**config.mk**
```make
export PLATFORM = ihp-sg13g2
export DESIGN_NAME = memwb_pipe_stage
export DESIGN_NICKNAME = d
export VERILOG_FILES = /design/src/rtl/pipe_pkg.sv /design/src/rtl/pipe_skid_buf.sv /design/src/rtl/memwb_pipe_stage.sv
export SDC_FILE = /design/constraint.sdc
export NUM_CORES = 1
export LEC_CHECK = 0
export BUFFER_PORTS_ARGS = -buffer_cell sg13g2_buf_2
export CAP_MARGIN = 30
export CORE_MARGIN = 20
export CORE_UTILIZATION = 38
export CTS_CLUSTER_SIZE = 6
export DETAILED_ROUTE_END_ITERATION = 12
export GPL_ROUTABILITY_DRIVEN = 0
export PLACE_DENSITY_LB_ADDON = 0.1
export SYNTH_ARGS = -nofsm -noshare
export SYNTH_HDL_FRONTEND = slang
export SYNTH_SLANG_ARGS = --single-unit
```
**constraint.sdc**
```tcl
create_clock -name clk -period 2.9 [get_ports clk]
set_input_delay 0.145 -clock clk [delete_from_list [all_inputs] [get_ports clk]]
set_output_delay 0.145 -clock clk [all_outputs]
set_load 0.05 [all_outputs]
```
**src/rtl/pipe_pkg.sv**
```systemverilog
// Shared MEM/WB definitions: WB control bit positions and the packed stage payload.
package pipe_pkg;

  localparam int unsigned WB_REGWRITE = 0;
  localparam int unsigned WB_MEMTOREG = 1;

  localparam int unsigned DEF_DATA_W = 32;
  localparam int unsigned DEF_REG_W  = 5;
  localparam int unsigned DEF_WB_W   = 2;

  // Field order matches the flattened payload vector used inside the stage
  typedef struct packed {
    logic [DEF_WB_W-1:0]   wb;
    logic [DEF_DATA_W-1:0] data_mem;
    logic [DEF_DATA_W-1:0] add;
    logic [DEF_REG_W-1:0]  regd;
  } memwb_t;

  function automatic int unsigned memwb_width(input int unsigned wb_w,
                                              input int unsigned data_w,
                                              input int unsigned reg_w);
    return wb_w + 2 * data_w + reg_w;
  endfunction

endpackage

```
**src/rtl/pipe_skid_buf.sv**
```systemverilog
// Two-entry valid/ready skid buffer with synchronous flush; in_ready comes straight from a flop.
module pipe_skid_buf #(
  parameter int unsigned W = 8
) (
  input  logic         clk,
  input  logic         rst,
  input  logic         flush,
  input  logic         in_valid,
  output logic         in_ready,
  input  logic [W-1:0] in_data,
  output logic         out_valid,
  input  logic         out_ready,
  output logic [W-1:0] out_data
);

  logic         main_valid_q, main_valid_n;
  logic         skid_valid_q, skid_valid_n;
  logic         ready_q, ready_n;
  logic [W-1:0] main_q, main_n;
  logic [W-1:0] skid_q, skid_n;
  logic         accept;
  logic         emit;

  assign accept = in_valid & ready_q;
  assign emit   = main_valid_q & out_ready;

  // Next-state: refill main from skid first, otherwise take the new entry into whichever slot frees up
  always_comb begin
    main_valid_n = main_valid_q;
    skid_valid_n = skid_valid_q;
    main_n       = main_q;
    skid_n       = skid_q;
    if (flush) begin
      main_valid_n = 1'b0;
      skid_valid_n = 1'b0;
    end else if (emit && skid_valid_q) begin
      main_n       = skid_q;
      skid_valid_n = 1'b0;
    end else if (emit || !main_valid_q) begin
      main_valid_n = accept;
      if (accept) main_n = in_data;
    end else if (accept) begin
      skid_valid_n = 1'b1;
      skid_n       = in_data;
    end
    ready_n = ~skid_valid_n;
  end

  always_ff @(posedge clk or posedge rst) begin
    if (rst) begin
      main_valid_q <= 1'b0;
      skid_valid_q <= 1'b0;
      ready_q      <= 1'b1;
      main_q       <= '0;
      skid_q       <= '0;
    end else begin
      main_valid_q <= main_valid_n;
      skid_valid_q <= skid_valid_n;
      ready_q      <= ready_n;
      main_q       <= main_n;
      skid_q       <= skid_n;
    end
  end

  assign in_ready  = ready_q;
  assign out_valid = main_valid_q;
  assign out_data  = main_q;

endmodule

```
**src/rtl/memwb_pipe_stage.sv**
```systemverilog
// MEM/WB pipeline register with valid/ready handshake, optional skid entry, flush and stall counter.
module memwb_pipe_stage
  import pipe_pkg::*;
#(
  parameter int unsigned DATA_W = 32,
  parameter int unsigned REG_W  = 5,
  parameter int unsigned WB_W   = 2,
  parameter int unsigned SKID   = 1,
  parameter int unsigned CNT_W  = 16
) (
  input  logic              clk,
  input  logic              reset_in,
  input  logic              flush_in,
  input  logic              in_valid,
  output logic              in_ready,
  input  logic [WB_W-1:0]   WB_in,
  input  logic [DATA_W-1:0] Add_in,
  input  logic [DATA_W-1:0] DataMem_in,
  input  logic [REG_W-1:0]  Regd_in,
  output logic              out_valid,
  input  logic              out_ready,
  output logic [WB_W-1:0]   WB_out,
  output logic [DATA_W-1:0] Add_out,
  output logic [DATA_W-1:0] DataMem_out,
  output logic [REG_W-1:0]  Regd_out,
  output logic [CNT_W-1:0]  stall_cnt
);

  localparam int unsigned PAY_W = memwb_width(WB_W, DATA_W, REG_W);

  logic [PAY_W-1:0] in_pay;
  logic [PAY_W-1:0] main_pay;
  logic             main_valid;

  assign in_pay = {WB_in, DataMem_in, Add_in, Regd_in};

  if (SKID != 0) begin : g_skid
    pipe_skid_buf #(.W(PAY_W)) u_skid_buf (
      .clk       (clk),
      .rst       (reset_in),
      .flush     (flush_in),
      .in_valid  (in_valid),
      .in_ready  (in_ready),
      .in_data   (in_pay),
      .out_valid (main_valid),
      .out_ready (out_ready),
      .out_data  (main_pay)
    );
  end else begin : g_single
    // Single entry: ready passes through combinationally so full throughput needs no second slot
    assign in_ready = out_ready | ~main_valid;

    always_ff @(posedge clk or posedge reset_in) begin
      if (reset_in) begin
        main_valid <= 1'b0;
        main_pay   <= '0;
      end else if (flush_in) begin
        main_valid <= 1'b0;
      end else if (in_valid && in_ready) begin
        main_valid <= 1'b1;
        main_pay   <= in_pay;
      end else if (main_valid && out_ready) begin
        main_valid <= 1'b0;
      end
    end
  end

  // Masking WB keeps a stale RegWrite from reaching the register file
  assign out_valid   = main_valid;
  assign WB_out      = main_valid ? main_pay[PAY_W-1 -: WB_W] : '0;
  assign DataMem_out = main_pay[REG_W+DATA_W +: DATA_W];
  assign Add_out     = main_pay[REG_W +: DATA_W];
  assign Regd_out    = main_pay[REG_W-1:0];

  always_ff @(posedge clk or posedge reset_in) begin
    if (reset_in) begin
      stall_cnt <= '0;
    end else if (main_valid && !out_ready && (stall_cnt != '1)) begin
      stall_cnt <= stall_cnt + CNT_W'(1);
    end
  end

endmodule
```
Yosys cells after proc, flatten, opt, wreduce, memory -nomap -nowiden
Index checks and enable logic that the tools add are counted.
Storage, ports and cells
  flip-flop bits (word level): 161
  latch bits: 0
  bits in writable memories: 0
  bits in read-only memories: 0
  input port bits: 76
  output and inout bits: 89
  word-level logic and storage cells: 38
  memories: 0
Cells by class
  $add $sub $neg: 1
  multiply operators: 0
  div/mod/pow operators: 0
  order comparisons: 0
  eq/ne operators: 2
  shift operators: 0
  multiplexer cells: 11
  bitwise logic cells: 6
  reduce and logical (&&, ||, !) cells: 12
Operators with widths (count)
  $mux W71: 3
  $add A16 B1 Y16 const B: 1
  $ne A16 B16 Y1 const B: 1
  $mux W1: 7
  $reduce_bool A2 Y1: 3
  $not A1 Y1: 4
  $reduce_and A4 Y1: 1
  $logic_and A1 B1 Y1: 3
  $reduce_and A3 Y1: 1
  $and A1 B1 Y1: 2
  $logic_not A1 Y1: 2
  $mux W2: 1
  $ne A2 B2 Y1 const B: 1
  $reduce_and A2 Y1: 1
  $logic_or A1 B1 Y1: 1

Logic depth before layout (Yosys ltp)
Gate-level depths: netlist of run 1.
  word-level depth: 6
  mapped depth: 6
  gate-level depth less buffers: 4

Hierarchy
A second synthesis of run 1 with hierarchy kept.
Second synthesis, totals
  cell total of the unflattened synthesis: 473
  area, all modules: 13076.4 µm²
Modules (own cells, without submodules)
  pipe_skid_buf: instances 1, cells an instance 398, area an instance 11697.4 µm², seq. area each 7103.4 µm²
  memwb_pipe_stage: instances 1, cells an instance 75, area an instance 1378.9 µm², seq. area each 783.8 µm²

Least setup slack after synthesis of run 1
Ideal clock, no wire load.
  path kind: register to register
  start point: register g_skid.u_skid_buf.main_valid_q (netlist: g_skid.u_skid_buf.out_valid)
  end point: register stall_cnt[11]
  library setup time: 124 ps
  arrival: 1119 ps
  data required time: 2776 ps
  path slack: 1657 ps
  cell stages (with the launch flop): 7
  buffers on the path: 2
  clock period less this slack: 1243 ps
  path through: dfrbpq_1 > buf_8 > nand3b_1 > buf_4 > nor4_2 > nor2b_1 > mux2_1
Between the ends
  cells in the longest elaborated chain, start to end: 2
Ends and longest elaborated chain
  start, declared: RTL line pipe_skid_buf.sv:16  | logic main_valid_q, main_valid_n;
  start signal, assigned: RTL line pipe_skid_buf.sv:57  | main_valid_q <= main_valid_n;
  $logic_and A1 B1 Y1 (2 in a row): RTL line memwb_pipe_stage.sv:78  | end else if (main_valid && !out_ready && (stall_cnt != '1)) begin
  end signal, assigned: RTL line memwb_pipe_stage.sv:79  | stall_cnt <= stall_cnt + CNT_W'(1);
  end, declared: RTL line memwb_pipe_stage.sv:26  | output logic [CNT_W-1:0] stall_cnt
Every way passes these cells.
A chain may end at the register's enable or synchronous reset.

Final worst setup path of run 1
  start point: register g_skid.u_skid_buf.main_valid_q (netlist: g_skid.u_skid_buf.out_valid)
  end point: register g_skid.u_skid_buf.main_q[5] (netlist: g_skid.u_skid_buf.out_data[5])
Between the ends
  cells in the longest elaborated chain, start to end: 4
  elaborated cells on any way between the ends: 8
  those cells by class: 1 x mux; 1 x bitwise; 6 x reduce/logical
Ends and longest elaborated chain
  $and A1 B1 Y1 or $logic_not A1 Y1 (tied branches): RTL line pipe_skid_buf.sv:25, pipe_skid_buf.sv:39
  $logic_and A1 B1 Y1 or $logic_or A1 B1 Y1 (tied branches): RTL line pipe_skid_buf.sv:36, pipe_skid_buf.sv:39
  $reduce_bool A2 Y1 (no line)
  $reduce_and A3 Y1 (no line)
  end signal, assigned: RTL line pipe_skid_buf.sv:60  | main_q <= main_n;
  end, declared: RTL line pipe_skid_buf.sv:19  | logic [W-1:0] main_q, main_n;
Parallel ways exist; a longest one is shown, timed or not.

==> results.txt, run 1 <==
- Avg WL per Cell: 31.0 um
- Category of the critical setup timing path: flip-flop to flip-flop
- For the final routed database, the setup TNS stands at 0 ns.
- Placement row count: 49
* Buffers & Inverters on Critical Path: 4
- The clock reaches the later pin of the worst-skew pair after 0.37 ns.
- The synthesized netlist occupies a cell area of 13,500 um^2.
* Worst R2R Start: g_skid.u_skid_buf.out_valid
* Tot GR Track Use: 0.0644
- Number of buffers inserted by port buffering: 164
- The flow inserted 0 tap cells.
- Path category of the worst min-delay check: primary input to flip-flop
- The run finished, with violations left.
- Counting the buffers created by CTS gives 49.
- H-tree Lvls: 5
- The detail route stage leaves a number of antenna-violating nets equal to 0.
- Total detailed-routing wirelength: 25,000 um
- Hold path endpoint: g_skid.u_skid_buf.out_valid
* Mean instance size in the synthesized netlist: 24.4 um^2
- Net count, final: 883
- CTS clock-pin slew for the worst setup and hold paths: 0.03 ns
- After synthesis the netlist holds a flip-flop and latch count of 161.
- Synthesized netlist net count: 629
- Final count of hold timing violations: 0
* Nature of the critical path startpoint: flip-flop
* Peak per-stage delay on the critical path: 0.52 ns
* Final std cell area, no fill: 17,300 um^2
* Maximum number of pins on one net before global-route repair: 17
- Sequential fraction of the synthesis area: 0.584
- STA puts the critical path data arrival time at 2.13 ns.
- Cell depth of the worst min-delay path: 4
- RSZ-0062 raised after global routing: no
* TritonCTS clock tree: done
- Relative to the synthesized area, the layout overhead comes to 27.8%.
* Start point of the worst hold path: in_valid
- Crit-path cells: a21oi_1, nor3_1, buf_8, buf_8, buf_1, buf_2, mux2_1
- On the final layout, the worst clock skew is 0.00252 ns.
- After detailed routing, the number of vias per cell comes to 5.78.
- Kind of cell with the highest combined delay on the critical path: buffers and inverters
* Clk buf depth: 3
- Setup violations remaining at the end of the flow were counted as 0.
* Synth warnings: 1
- Clock tree root driver cell: sg13g2_buf_8
- Instance area at placement: 14,600 um^2
* Cell count after synthesis: 553
- Detailed routing inserted a total of 4,656 vias.
* Number of cells on the worst reg-to-reg path: 7
- The die covers 52,200 um^2.
- Final routed DRC violation total: 0
* Slowest library cell on the worst path: sg13g2_nor3_1
- In this run the vertical extent of the chip is 229 um.
- Final critical-path share of the clock period: 0.649
- Power spread over the standard cell area amounts to 420 nW/um^2.
* Capturing point of the worst reg2reg path: g_skid.u_skid_buf.out_data[5]
* Max-fanout violation count: 1
- 0 antenna diodes ended up in the layout.
* Headroom to the max-slew limit: 0.743
* Data required time of the critical path: 3.15 ns
- After clock tree synthesis, the setup repair step added 0 buffers.
* HPWL reported at the end of detailed placement: 19,000 um
- In this design, the critical path's most frequently occurring cell is sg13g2_buf_8.
- The number of max-slew violations in the final report came to 0.
- Die width: 229 um
- Of the cells placed in the final design, the portion with a size suffix greater than 1 is 0.279.
* TritonRoute pass-1 iters: 3
- Setup slack on the worst reg-to-reg path comes out at 1.02 ns.
* Fin crit period: 1.88 ns
- Summed over all cells, the static leakage comes to 1260 nW.
- Crit path capture type: flip-flop
- Synthesis instantiated 26 different standard cells from the library.
* Starting Density: 0.388
* Number of sinks handled by clock tree synthesis: 161
* Max-capacitance violation count: 0
* Core box area: 34,900 um^2
- The checks that failed: max-fanout violations.
* Via count of the first global-routing pass: 5,430
- Peak supply drop: 0.00492 V
- For this design the top-level I/O count stands at 165.
- Max Fclk: 0.531 GHz
- Worst-margin pin slew: 0.644 ns
- Maximum fanout along the worst path: 8
- After global routing the overflow that remains totals 0.
- The initial antenna violation count came to 0.
- The detailed router finished its first iteration with 145 violations.
- The first global-routing pass estimated 38,200 um of wire.
==> worst max path at each step <==
| stage | slack (ns) | end | start | cells past startpoint |
|---|---|---|---|---|
| 4_1_cts | 0.95 | g_skid.u_skid_buf.out_data[5] | g_skid.u_skid_buf.out_valid | 7 |
| 3_3_place_gp | 1.19 | g_skid.u_skid_buf.skid_q[19] | g_skid.u_skid_buf.out_valid | 6 |
| 3_5_place_dp | 0.95 | g_skid.u_skid_buf.out_data[5] | in_valid | 9 |
| 6_report | 1.02 | g_skid.u_skid_buf.out_data[5] | g_skid.u_skid_buf.out_valid | 7 |
| 2_1_floorplan | 1.15 | g_skid.u_skid_buf.in_ready | reset_in | 1 |
| 5_1_grt | 0.82 | g_skid.u_skid_buf.out_data[5] | g_skid.u_skid_buf.out_valid | 7 |
==> sequential cells by signal (all words and copies together), names as in the netlist <==
name,cells
g_skid.u_skid_buf.out_data,71
g_skid.u_skid_buf.out_valid,1
g_skid.u_skid_buf.in_ready,1
g_skid.u_skid_buf.skid_valid_q,1
g_skid.u_skid_buf.skid_q,71
stall_cnt,16
==> cell families (layout without fill, tap and decap cells) <==
family | count (synthesis) | in the layout | share of synthesized area
multiplexers | 218 | 218 | 0.293
flip-flops | 161 | 161 | 0.584
buffers and inverters | 105 | 358 | 0.0731
AND/OR/NAND/NOR | 52 | 52 | 0.0368
AO/OA/AOI/OAI | 13 | 13 | 0.00900
XOR/XNOR | 4 | 4 | 0.00430
==> metal layers <==
layer	wire (um)	GRT usage	vias up
Metal1	-	-	2514
Metal2	13100	0.153	2142
Metal3	11900	0.109	0
Metal4	0	0	0
Metal5	0	0	-
==> through the flow <==
| step | util | instances | worst slack [ns] | power [mW] | hold WS [ns] |
|---|---|---|---|---|---|
| after global routing | 0.495 | 806 | 0.820 | 7.52 | 0.0273 |
| after global placement | 0.418 | 683 | 1.19 | 4.87 | 0.293 |
| after floorplan | - | 553 | 1.15 | 4.61 | 0.201 |
| after detailed placement | 0.418 | 684 | 0.947 | 4.88 | 0.294 |
| final | 0.495 | 806 | 1.02 | 7.25 | 0.0391 |
| after CTS | 0.495 | 806 | 0.951 | 7.31 | 0.0252 |
==> Yosys cell counts <==
cell type          n  area share
sg13g2_a21o_1      1     0.00094
sg13g2_nand3_1     6      0.0040
sg13g2_inv_1       6      0.0024
sg13g2_nor2b_1     4      0.0027
sg13g2_buf_4      10       0.011
sg13g2_or2_2       1     0.00081
sg13g2_and3_1      1     0.00094
sg13g2_xnor2_1     3      0.0032
sg13g2_buf_1      71       0.038
sg13g2_nor2_1     10      0.0054
sg13g2_nor4_2      2      0.0032
sg13g2_and2_1      6      0.0040
sg13g2_nand4_1     5      0.0040
sg13g2_or3_1       1     0.00094
sg13g2_mux2_1    218        0.29
sg13g2_nor4_1      2      0.0016
sg13g2_nand2b_1    3      0.0020
sg13g2_buf_8       9       0.016
sg13g2_a21oi_1    11      0.0074
sg13g2_nand3b_1    2      0.0019
sg13g2_nor3_1      3      0.0020
sg13g2_nand2_1     6      0.0032
sg13g2_o21ai_1     1     0.00067
sg13g2_dfrbpq_1  161        0.58
sg13g2_xor2_1      1      0.0011
sg13g2_buf_2       9      0.0060
==> worst reg2reg max path, stage delays in order (launching register included) <==
cell and delay [ns]:
sg13g2_dfrbpq_1 0.27, sg13g2_a21oi_1 0.10, sg13g2_nor3_1 0.52, sg13g2_buf_8 0.24, sg13g2_buf_8 0.09, sg13g2_buf_1 0.17
sg13g2_buf_2 0.20, sg13g2_mux2_1 0.19
==> power by group <==
group / total [mW] / internal (mW) / switching, mW
logic: 1.10 / 0.482 / 0.617
registers: 3.80 / 3.63 / 0.177
clock network: 2.35 / 1.63 / 0.713
==> final cells by class <==
cell class,instances,area (um^2)
flip-flops and latches,161,7890
clock buffers,49,1500
fillers,1883,17600
repair buffers,302,3200
inverters,6,34.5
multi-input cells,287,4630
clock inverters,1,5.44
==> repair_timing <==
| item | 4_1_cts | 5_1_grt |
|---|---|---|
| gates resized for setup | 0 | 0 |
| hold endpoints to repair | 72 | 0 |
| hold buffers | 72 | 0 |
==> cells in the final DEF (no fill, tap or decap), types with 2 or more instances in the layout <==
cell type               n
sg13g2_nand2b_1         3
sg13g2_xnor2_1          3
sg13g2_nand3b_1         2
sg13g2_a21oi_1         11
sg13g2_inv_1            6
sg13g2_mux2_1         218
sg13g2_nor4_2           2
sg13g2_nor3_1           3
sg13g2_dlygate4sd3_1   72
sg13g2_nor2b_1          4
sg13g2_nand2_1          6
sg13g2_and2_1           6
sg13g2_buf_8           36
sg13g2_dfrbpq_1       161
sg13g2_nand4_1          5
sg13g2_nor4_1           2
sg13g2_buf_2          169
sg13g2_buf_16          16
sg13g2_buf_1           58
sg13g2_nand3_1          6
sg13g2_nor2_1          10
(Power assumes the default switching activity.)
==> run 2: changes to the inputs <==
==> constraint.sdc (replaced) <==
create_clock -name clk -period 1.7 [get_ports clk]
set_input_delay 0.085 -clock clk [delete_from_list [all_inputs] [get_ports clk]]
set_output_delay 0.085 -clock clk [all_outputs]
set_load 0.05 [all_outputs]
==> run 2 against run 1 <==
Effect of this change:
- the run still ends with max-fanout violations unresolved
- non-clock buffer count rose by 5
- via count rose by 1.8%
- register-to-register slack got worse by 0.71 ns
- clock-buffer cell count did not move
- critical path depth fell by 2
- global-route usage rose by 0.11 points
- clock power rose by 71%
- combinational power rose by 72%
- sequential share of layout area fell by 0.40 points
- first-iteration DRC count fell by 27%
- largest cell class unchanged
==> results.txt, run 2 (synthesized netlist as in run 1, its figures left out) <==
* Outcome: complete, but fails checks (unchanged)
- Failing checks: max-fanout violations (unchanged).
- Avg WL per Cell: 31.3 um (was 31.0 um)
- The startpoint of the most critical register-to-register path is g_skid.u_skid_buf.out_valid (unchanged).
- Die area: 52,200 um^2 (unchanged)
* Clock latency reported for the late side of the worst-skew pair: 0.37 ns (about the same)
- Metal2 wire length: 13,100 um (about the same)
- The placed wire-length estimate after detailed placement came to 19,200 um (was 19,000 um).
- Number of buffers inserted by hold repair at cts: 75 (was 72)
- The final wirelength is 25,400 um (was 25,000 um).
- The commonest non-fill, non-tap cell in the layout is sg13g2_mux2_1 (unchanged).
- The final number of hold-violating endpoints was 0 (unchanged).
- The clock-pin slew on the worst setup and hold paths came to 0.03 ns (about the same).
- RSZ-0062 raised after global routing: no (unchanged).
- The number of search-and-repair iterations in the first detailed-routing pass came to 4 (was 3).
- The overall power after layout was 12.4 mW (was 7.25 mW).
- The number of buffers inserted during clock tree synthesis was 49 (unchanged).
- Category of the critical setup timing path: flip-flop to flip-flop (unchanged)
- The via count of the first global-routing pass is 5,477 (was 5,430).
* Internal portion of total power: 9.81 mW (was 5.74 mW)
* Final routed DRC violation total: 0 (unchanged)
- Antenna violations before repair: 0 (unchanged)
- Die width: 229 um (unchanged)
- The standard cell with the maximum stage delay on the critical path was sg13g2_nand3b_1 (was sg13g2_nor3_1).
- The endpoint of the lowest-slack register-to-register path was g_skid.u_skid_buf.skid_q[47] (was g_skid.u_skid_buf.out_data[5]).
- The max-fanout violation count is 1 (unchanged).
* Data arrival time of the worst path: 1.64 ns (was 2.13 ns)
* First-pass GRT wire length: 39,000 um (was 38,200 um)
* Number of cells on the worst reg-to-reg path: 5 (was 7)
* Kind of cell with the highest combined delay on the critical path: simple AND/OR/NAND/NOR gates (was buffers and inverters)
- The tightest slew margin relative to the limit was 0.841 (was 0.743).
- H-tree Lvls: 5 (unchanged)
* Resize count post-CTS: 0 (unchanged)
- The capturing element type of the critical path is a flip-flop (unchanged).
- The maximum single-stage delay on the critical path came to 0.29 ns (was 0.52 ns).
- The total Metal3 wirelength after detailed routing came to 12,100 um (was 11,900 um).
* Flop pwr share: 0.524 (was 0.525)
* Top library cells by usage in the layout, fill and taps aside: sg13g2_mux2_1, sg13g2_buf_2, sg13g2_dfrbpq_1 (unchanged)
* Number of sinks handled by clock tree synthesis: 161 (unchanged)
- The number of buffers inserted to repair setup after CTS is 0 (unchanged).
* Clock tree root driver cell: sg13g2_buf_8 (unchanged)
* Remaining global-route overflow: 0 (unchanged)
- WHS: 0.209 ns (was 0.0391 ns)
* Number of buffers inserted by port buffering: 164 (unchanged)
* Die span in y: 229 um (unchanged)
* TritonCTS clock tree: done (unchanged)
- The highest net fanout along the worst path was 8 (unchanged).
- The sink of the worst hold path is g_skid.u_skid_buf.skid_q[67] (was g_skid.u_skid_buf.out_valid).
- Total inserted antenna cells: 0 (unchanged)
* Post-Route Utilization: 0.500 (was 0.495)
- Instance count after placement with tap cells included: 686 (was 684)
- The worst min-delay path class is primary input to flip-flop (unchanged).
- Start point of the worst hold path: in_valid (unchanged)
* Routed vias: 4,742 (was 4,656)
* Cell depth of the worst min-delay path: 4 (unchanged)
- Tot GR Track Use: 0.0655 (was 0.0644)
* Area grow syn2layout: 28.9% (was 27.8%)
- The total buffers and inverters traversed by the critical path is 2 (was 4).
- Final number of max-transition violations: 0 (unchanged)
* Clk buf depth: 3 (unchanged)
- The routed length on Metal4 was 99 um (was 0 um).
- Maximum number of pins on one net before global-route repair: 17 (unchanged)
- Leak: 1250 nW (was 1260 nW)
- Fin crit period: 1.39 ns (was 1.88 ns)
* Worst setup skew after layout: 0.00452 ns (was 0.00252 ns)
- The post-route fraction of the period consumed by the critical path is 0.817 (was 0.649).
- The fraction of power consumed by combinational cells is 0.152 (about the same).
- Crit-path cells: nor2b_1, nand3b_1, buf_2, buf_2, mux2_1 (was a21oi_1, nor3_1, buf_8, buf_8, buf_1, buf_2, mux2_1)
* Fraction of layout instances using a drive strength above 1: 0.295 (was 0.279)
- Antenna-violating nets left: 0 (unchanged)
* Number of vias per cell after detailed routing: 5.85 (was 5.78)
- The data required time at the worst endpoint was 1.95 ns (was 3.15 ns).
- Placement row count: 49 (unchanged)
* Worst-margin pin slew: 0.400 ns (was 0.644 ns)
- Sw Ratio: 0.209 (was 0.208)
* Number of DRC violations after detailed-routing iteration 0: 106 (was 145)
- The power per cell area was 712 nW/um^2 (was 420 nW/um^2).
- The placeable core region is 34,900 um^2 (unchanged).
- I/O pin total: 165 (unchanged)
* Net count, final: 888 (was 883)
- The starting density of the core came to 0.388 (unchanged).
* TNS Setup: 0 ns (unchanged)
- Well Taps: 0 (unchanged)
- The number of setup violations in the final report came to 0 (unchanged).
- Clock network power share: 0.324 (about the same)
* Peak supply drop: 0.00729 V (was 0.00492 V)
- Nature of the critical path startpoint: flip-flop (unchanged)
- Max Fclk: 0.720 GHz (was 0.531 GHz)
- The number of max-cap violations was 0 (unchanged).
* Sw power: 2.60 mW (was 1.51 mW)
- The flop-to-flop setup slack came to 0.31 ns (was 1.02 ns).
* Dominant cell type by count on the critical path: sg13g2_buf_2 (was sg13g2_buf_8)
- Final non-filler cell total: 811 (was 806)
run 2: per-stage QoR:
step	worst slack, ns	cell area (um^2)
global placement	0.346	14700
global route	0.159	17400
detailed placement	0.275	14700
finish	0.311	17400
floorplan	0.0111	13500
CTS	0.269	17400
run 2: final cells by class:
class	instances	area [um^2]
Clock buffer	49	1500
Clock inverter	1	5.44
Fill cell	1862	17400
Inverter	6	34.5
Multi-Input combinational cell	287	4630
Sequential cell	161	7890
Timing Repair Buffer	307	3350
run 2: worst max-delay path by stage:
stage / slack (ns) / endpoint / from / cells past startpoint
2_1_floorplan: 0.01 / g_skid.u_skid_buf.in_ready / reset_in / 1
3_3_place_gp: 0.35 / g_skid.u_skid_buf.out_data[39] / in_valid / 7
3_5_place_dp: 0.28 / g_skid.u_skid_buf.skid_q[45] / g_skid.u_skid_buf.out_valid / 5
4_1_cts: 0.27 / g_skid.u_skid_buf.skid_q[37] / g_skid.u_skid_buf.out_valid / 5
5_1_grt: 0.16 / g_skid.u_skid_buf.skid_q[47] / g_skid.u_skid_buf.out_valid / 5
6_report: 0.31 / g_skid.u_skid_buf.skid_q[47] / g_skid.u_skid_buf.out_valid / 5
run 2: worst min-delay path: stages:
cell             delay [ns]
sg13g2_buf_2           0.06
sg13g2_nor2b_1         0.09
sg13g2_nand3b_1        0.14
sg13g2_mux2_1          0.16
run 2: routing by layer:
| layer | GRT usage | part of all wire | vias to the layer above |
|---|---|---|---|
| Metal4 | 0 | 0.0039 | 0 |
| Metal3 | 0.111 | 0.48 | 8 |
| Metal5 | 0 | 0 | - |
| Metal1 | - | - | 2519 |
| Metal2 | 0.155 | 0.52 | 2215 |
run 2: power groups by stage:
stage	clock [mW]	sequential [mW]	combinational [mW]
after global placement	0	6.53	1.78
after CTS	4.09	6.51	1.91
after floorplan	0	6.53	1.33
after detailed placement	0	6.53	1.81
after global routing	4.26	6.57	2.01
final	4.02	6.50	1.89
==> run 3: changes to the inputs <==
--- a/config.mk
+++ b/config.mk
@@ -5,6 +5,7 @@
 export SDC_FILE = /design/constraint.sdc
 export NUM_CORES = 1
 export LEC_CHECK = 0
+export ABC_AREA = 1
 export BUFFER_PORTS_ARGS = -buffer_cell sg13g2_buf_2
 export CAP_MARGIN = 30
 export CORE_MARGIN = 20
==> constraint.sdc (replaced) <==
create_clock -name clk -period 1.4 [get_ports clk]
set_input_delay 0.07 -clock clk [delete_from_list [all_inputs] [get_ports clk]]
set_output_delay 0.07 -clock clk [all_outputs]
set_load 0.05 [all_outputs]
==> run 3 against run 2 <==
Effect of this change:
- the flow finishes with violations (max-fanout violations, negative setup slack)
- global-route usage is 0.38 points higher
- first-iteration DRC count is 50% higher
- combinational power is 14% higher
- critical path depth is 7 higher
- clock skew is 0.00064 ns higher
- design area is 4.8% higher
- critical endpoint is now stall_cnt[9]
- largest power group unchanged
- synthesized area is 0.94% higher
- final cell count is 48% higher
- clock power is 22% higher
- sequential power is 16% higher
==> results.txt, run 3 <==
* Die span in y: 229 um (about the same)
* Flop pwr share: 0.517 (was 0.524)
- TritonRoute pass-1 iters: 4 (unchanged)
* Antenna-violating nets left: 0 (unchanged)
- Headroom to the max-slew limit: 0.900 (was 0.841)
- Internal portion of total power: 11.5 mW (was 9.81 mW)
* Number of register bits inferred by synthesis: 161 (unchanged)
- The Yosys warning count came to 1 (unchanged).
- The average routed wire per standard cell is 22.6 um (was 31.3 um).
- Number of cells on the worst reg-to-reg path: 12 (was 5)
- Metal3 wirelength from detailed routing: 12,300 um (was 12,100 um)
* Power density over cell area: 801 nW/um^2 (was 712 nW/um^2)
- The routed via count was 6,292 (was 4,742).
- The placeable core region came to 35,000 um^2 (was 34,900 um^2).
* Well Taps: 0 (unchanged)
- Number of buffers inserted by port buffering: 164 (unchanged)
* Die area: 52,600 um^2 (was 52,200 um^2)
- Crit path capture type: flip-flop (unchanged)
- Outcome: complete, but fails checks (unchanged)
- Number of DRC violations after detailed-routing iteration 0: 159 (was 106)
* Category of the critical setup timing path: flip-flop to flip-flop (unchanged)
- The net count after synthesis is 961 (was 629).
- Top library cells by usage in the layout, fill and taps aside: sg13g2_buf_2, sg13g2_dfrbpq_1, sg13g2_a21oi_1 (was sg13g2_mux2_1, sg13g2_buf_2, sg13g2_dfrbpq_1).
- The number of nets at the end of the flow came to 1,274 (was 888).
- Data required time of the critical path: 1.65 ns (was 1.95 ns)
* Logic gate share of total power: 0.148 (was 0.152)
- The count of pins on the block boundary is 165 (unchanged).
* Leading cell type in the layout, fill and taps excluded: sg13g2_buf_2 (was sg13g2_mux2_1)
- Leading cell types by count after synthesis: sg13g2_dfrbpq_1, sg13g2_a21oi_1, sg13g2_nor2_1, sg13g2_buf_1, sg13g2_nand2_1 (was sg13g2_mux2_1, sg13g2_dfrbpq_1, sg13g2_buf_1, sg13g2_a21oi_1)
* Via count of the first global-routing pass: 6,821 (was 5,477)
* Cell variety after synth: 20 (was 26)
* Path category of the worst min-delay check: primary input to flip-flop (unchanged)
- HPWL reported at the end of detailed placement: 20,500 um (was 19,200 um)
- The leakage power figure came to 1180 nW (was 1250 nW).
- The most frequently used flop master after synthesis is sg13g2_dfrbpq_1 (unchanged).
- Final count of hold timing violations: 0 (unchanged)
- Die width: 229 um (about the same)
- The number of max-slew violations in the final report is 0 (unchanged).
- RSZ-0062 raised after global routing: yes (was no)
- Post-synthesis instance area: 13,600 um^2 (was 13,500 um^2)
- First-pass GRT wire length: 42,600 um (was 39,000 um)
- Placement row count: 49 (unchanged)
- Failing checks: max-fanout violations, negative setup slack (was max-fanout violations)
- Maximum number of pins on one net before global-route repair: 17 (unchanged)
* Number of sinks handled by clock tree synthesis: 161 (unchanged)
* WHS: 0.255 ns (was 0.209 ns)
- Sequential fraction of the synthesis area: 0.579 (was 0.584)
- The number of buffers inserted during clock tree synthesis came to 49 (unchanged).
- The part of the power in the clock network came to 0.335 (was 0.324).
- H-tree Lvls: 5 (unchanged)
* Register-to-register setup slack: -0.0006 ns (was 0.31 ns)
* Tot GR Track Use: 0.0693 (was 0.0655)
* Total inserted antenna cells: 0 (unchanged)
- The total routed wire length on the Metal2 layer came to 14,400 um (was 13,100 um).
* Sw Ratio: 0.215 (was 0.209)
- Setup Viol. Count Final: 1 (was 0)
* Data arrival time of the worst path: 1.65 ns (was 1.64 ns)
- The maximum clock frequency came to 0.714 GHz (was 0.720 GHz).
- The clock-pin slew on the worst setup and hold paths is 0.03 ns (about the same).
- Largest cells by area after synthesis: sg13g2_dfrbpq_1, sg13g2_a21oi_1, sg13g2_nor2_1 (was sg13g2_dfrbpq_1, sg13g2_mux2_1, sg13g2_buf_1).
* Area grow syn2layout: 33.9% (was 28.9%)
- Nature of the critical path startpoint: flip-flop (unchanged)
* Peak supply drop: 0.0112 V (was 0.00729 V)
* Crit-path cells: nand2_2, nor3_2, nand4_1, nor3_2, nand4_1, buf_2, nor2_2, nand3_1, nand2_2, buf_2, nand3_1, nand2_1 (was nor2b_1, nand3b_1, buf_2, buf_2, mux2_1)
- Total detailed-routing wirelength: 27,000 um (was 25,400 um)
* Final critical-path share of the clock period: 1.00 (was 0.817)
- Clk buf depth: 3 (unchanged)
- Fin crit period: 1.40 ns (was 1.39 ns)
* Antenna violations before repair: 0 (unchanged)
* Final routed DRC violation total: 0 (unchanged)
- The number of vias per cell after detailed routing came to 5.26 (was 5.85).
- The number of cells traversed by the worst hold path was 4 (unchanged).
- Maximum fanout along the worst path: 6 (was 8)
* Max-capacitance violation count: 0 (unchanged)
* Worst setup skew after layout: 0.00516 ns (was 0.00452 ns)
- Clock tree root driver cell: sg13g2_buf_8 (unchanged)
* Cell accounting for the most synthesized area: sg13g2_dfrbpq_1 (unchanged)
- Slowest library cell on the worst path: sg13g2_dfrbpq_2 (was sg13g2_nand3b_1)
- The remaining global-route overflow came to 0 (unchanged).
- Clock latency reported for the late side of the worst-skew pair: 0.37 ns (about the same)
- The most frequent cell after synthesis was sg13g2_dfrbpq_1 (was sg13g2_mux2_1).
* Sw power: 3.15 mW (was 2.60 mW)
* Peak per-stage delay on the critical path: 0.18 ns (was 0.29 ns)
- Detail Route Metal4 WL: 263 um (was 99 um)
- Cell count after synthesis: 885 (was 553)
- Fraction of layout instances using a drive strength above 1: 0.218 (was 0.295)
- Starting Density: 0.389 (was 0.388)
- The average instance area after synthesis came to 15.4 um^2 (was 24.4 um^2).
* PnR Total Power: 14.6 mW (was 12.4 mW)
- The top-area cell type share of the netlist area is 0.579 (was 0.584).
* Max-fanout violation count: 1 (unchanged)
* Highest metal layer with signal wires: Metal4 (unchanged)
- Worst-margin pin slew: 0.251 ns (was 0.400 ns)
* TritonCTS clock tree: done (unchanged)
* Final worst-path setup slack: -0.000566 ns (was 0.311 ns)
-- run 3: cell count changes in the layout (fill, tap and decap cells not counted), moves of 27 or more --
cell	change
sg13g2_buf_1	+66
sg13g2_nand2_1	+82
sg13g2_o21ai_1	+71
sg13g2_nor2_1	+138
sg13g2_mux2_1	-218
sg13g2_a21oi_1	+138
sg13g2_nand3_1	+27
sg13g2_inv_1	+78
-- run 3: logic make-up after synthesis --
family / after synthesis / synth area share
xor+xnor: 8 / 0.00852
compound gates: 222 / 0.148
buf+inv: 209 / 0.104
simple gates: 285 / 0.161
flops: 161 / 0.579
-- run 3: path summary, 6_finish.rpt --
check | startpoint | endpoint
min in group asynchronous | reset_in | g_skid.u_skid_buf.out_data[24]
min reg2reg | g_skid.u_skid_buf.skid_q[14] | g_skid.u_skid_buf.skid_q[14]
max in group asynchronous | reset_in | stall_cnt[4]
min | Add_in[16] | g_skid.u_skid_buf.skid_q[21]
max reg2reg | stall_cnt[0] | stall_cnt[9]
max | stall_cnt[0] | stall_cnt[9]
-- run 3: routing by layer --
metal | track usage | up-vias
Metal2 | 0.163 | 2744
Metal3 | 0.117 | 19
Metal1 | - | 3529
Metal4 | 0.00218 | 0
Metal5 | 0 | -
-- run 3: critical path: cells and delay by family (launching register included) --
family | cells | cell delay [ns]
flops | 1 | 0.18
simple gates | 10 | 0.88
buf+inv | 2 | 0.22
-- run 3: cell type report --
| type | instances | area (um^2) |
|---|---|---|
| fill | 2000 | 16800 |
| timing repair buffer | 385 | 4030 |
| clock buffer | 49 | 1500 |
| inverter | 86 | 477 |
| multi-input combinational | 515 | 4330 |
| sequential | 161 | 7890 |
| clock inverter | 1 | 5.44 |
-- run 3: what timing repair did --
item / CTS / global route
setup buffers: 3 / 1
hold buffers: 76 / 0
gates resized for setup: 2 / 5
hold endpoints to repair: 142 / 0
pin swaps: 3 / 3
setup endpoints to repair: 14 / 36
-- run 3: through the flow --
step | worst slack [ns] | std cells | utilization | area (um^2) | TNS [ns]
floorplan | -0.317 | 885 | - | 13700 | -4.49
global placement | 0.0273 | 1069 | 0.441 | 15500 | 0
detailed placement | -0.0201 | 1069 | 0.441 | 15500 | -0.151
CTS | -0.0327 | 1198 | 0.521 | 18200 | -0.236
global route | -0.141 | 1197 | 0.521 | 18200 | -1.87
finish | -0.000566 | 1197 | 0.521 | 18200 | -0.000566
-- run 3: power groups by stage --
stage	clock (mW)	combinational [mW]	sequential, mW
2_1_floorplan	0	1.42	7.62
3_3_place_gp	0	2.04	7.60
3_5_place_dp	0	2.04	7.60
4_1_cts	4.98	2.19	7.57
5_1_grt	5.18	2.37	7.63
6_report	4.90	2.16	7.56
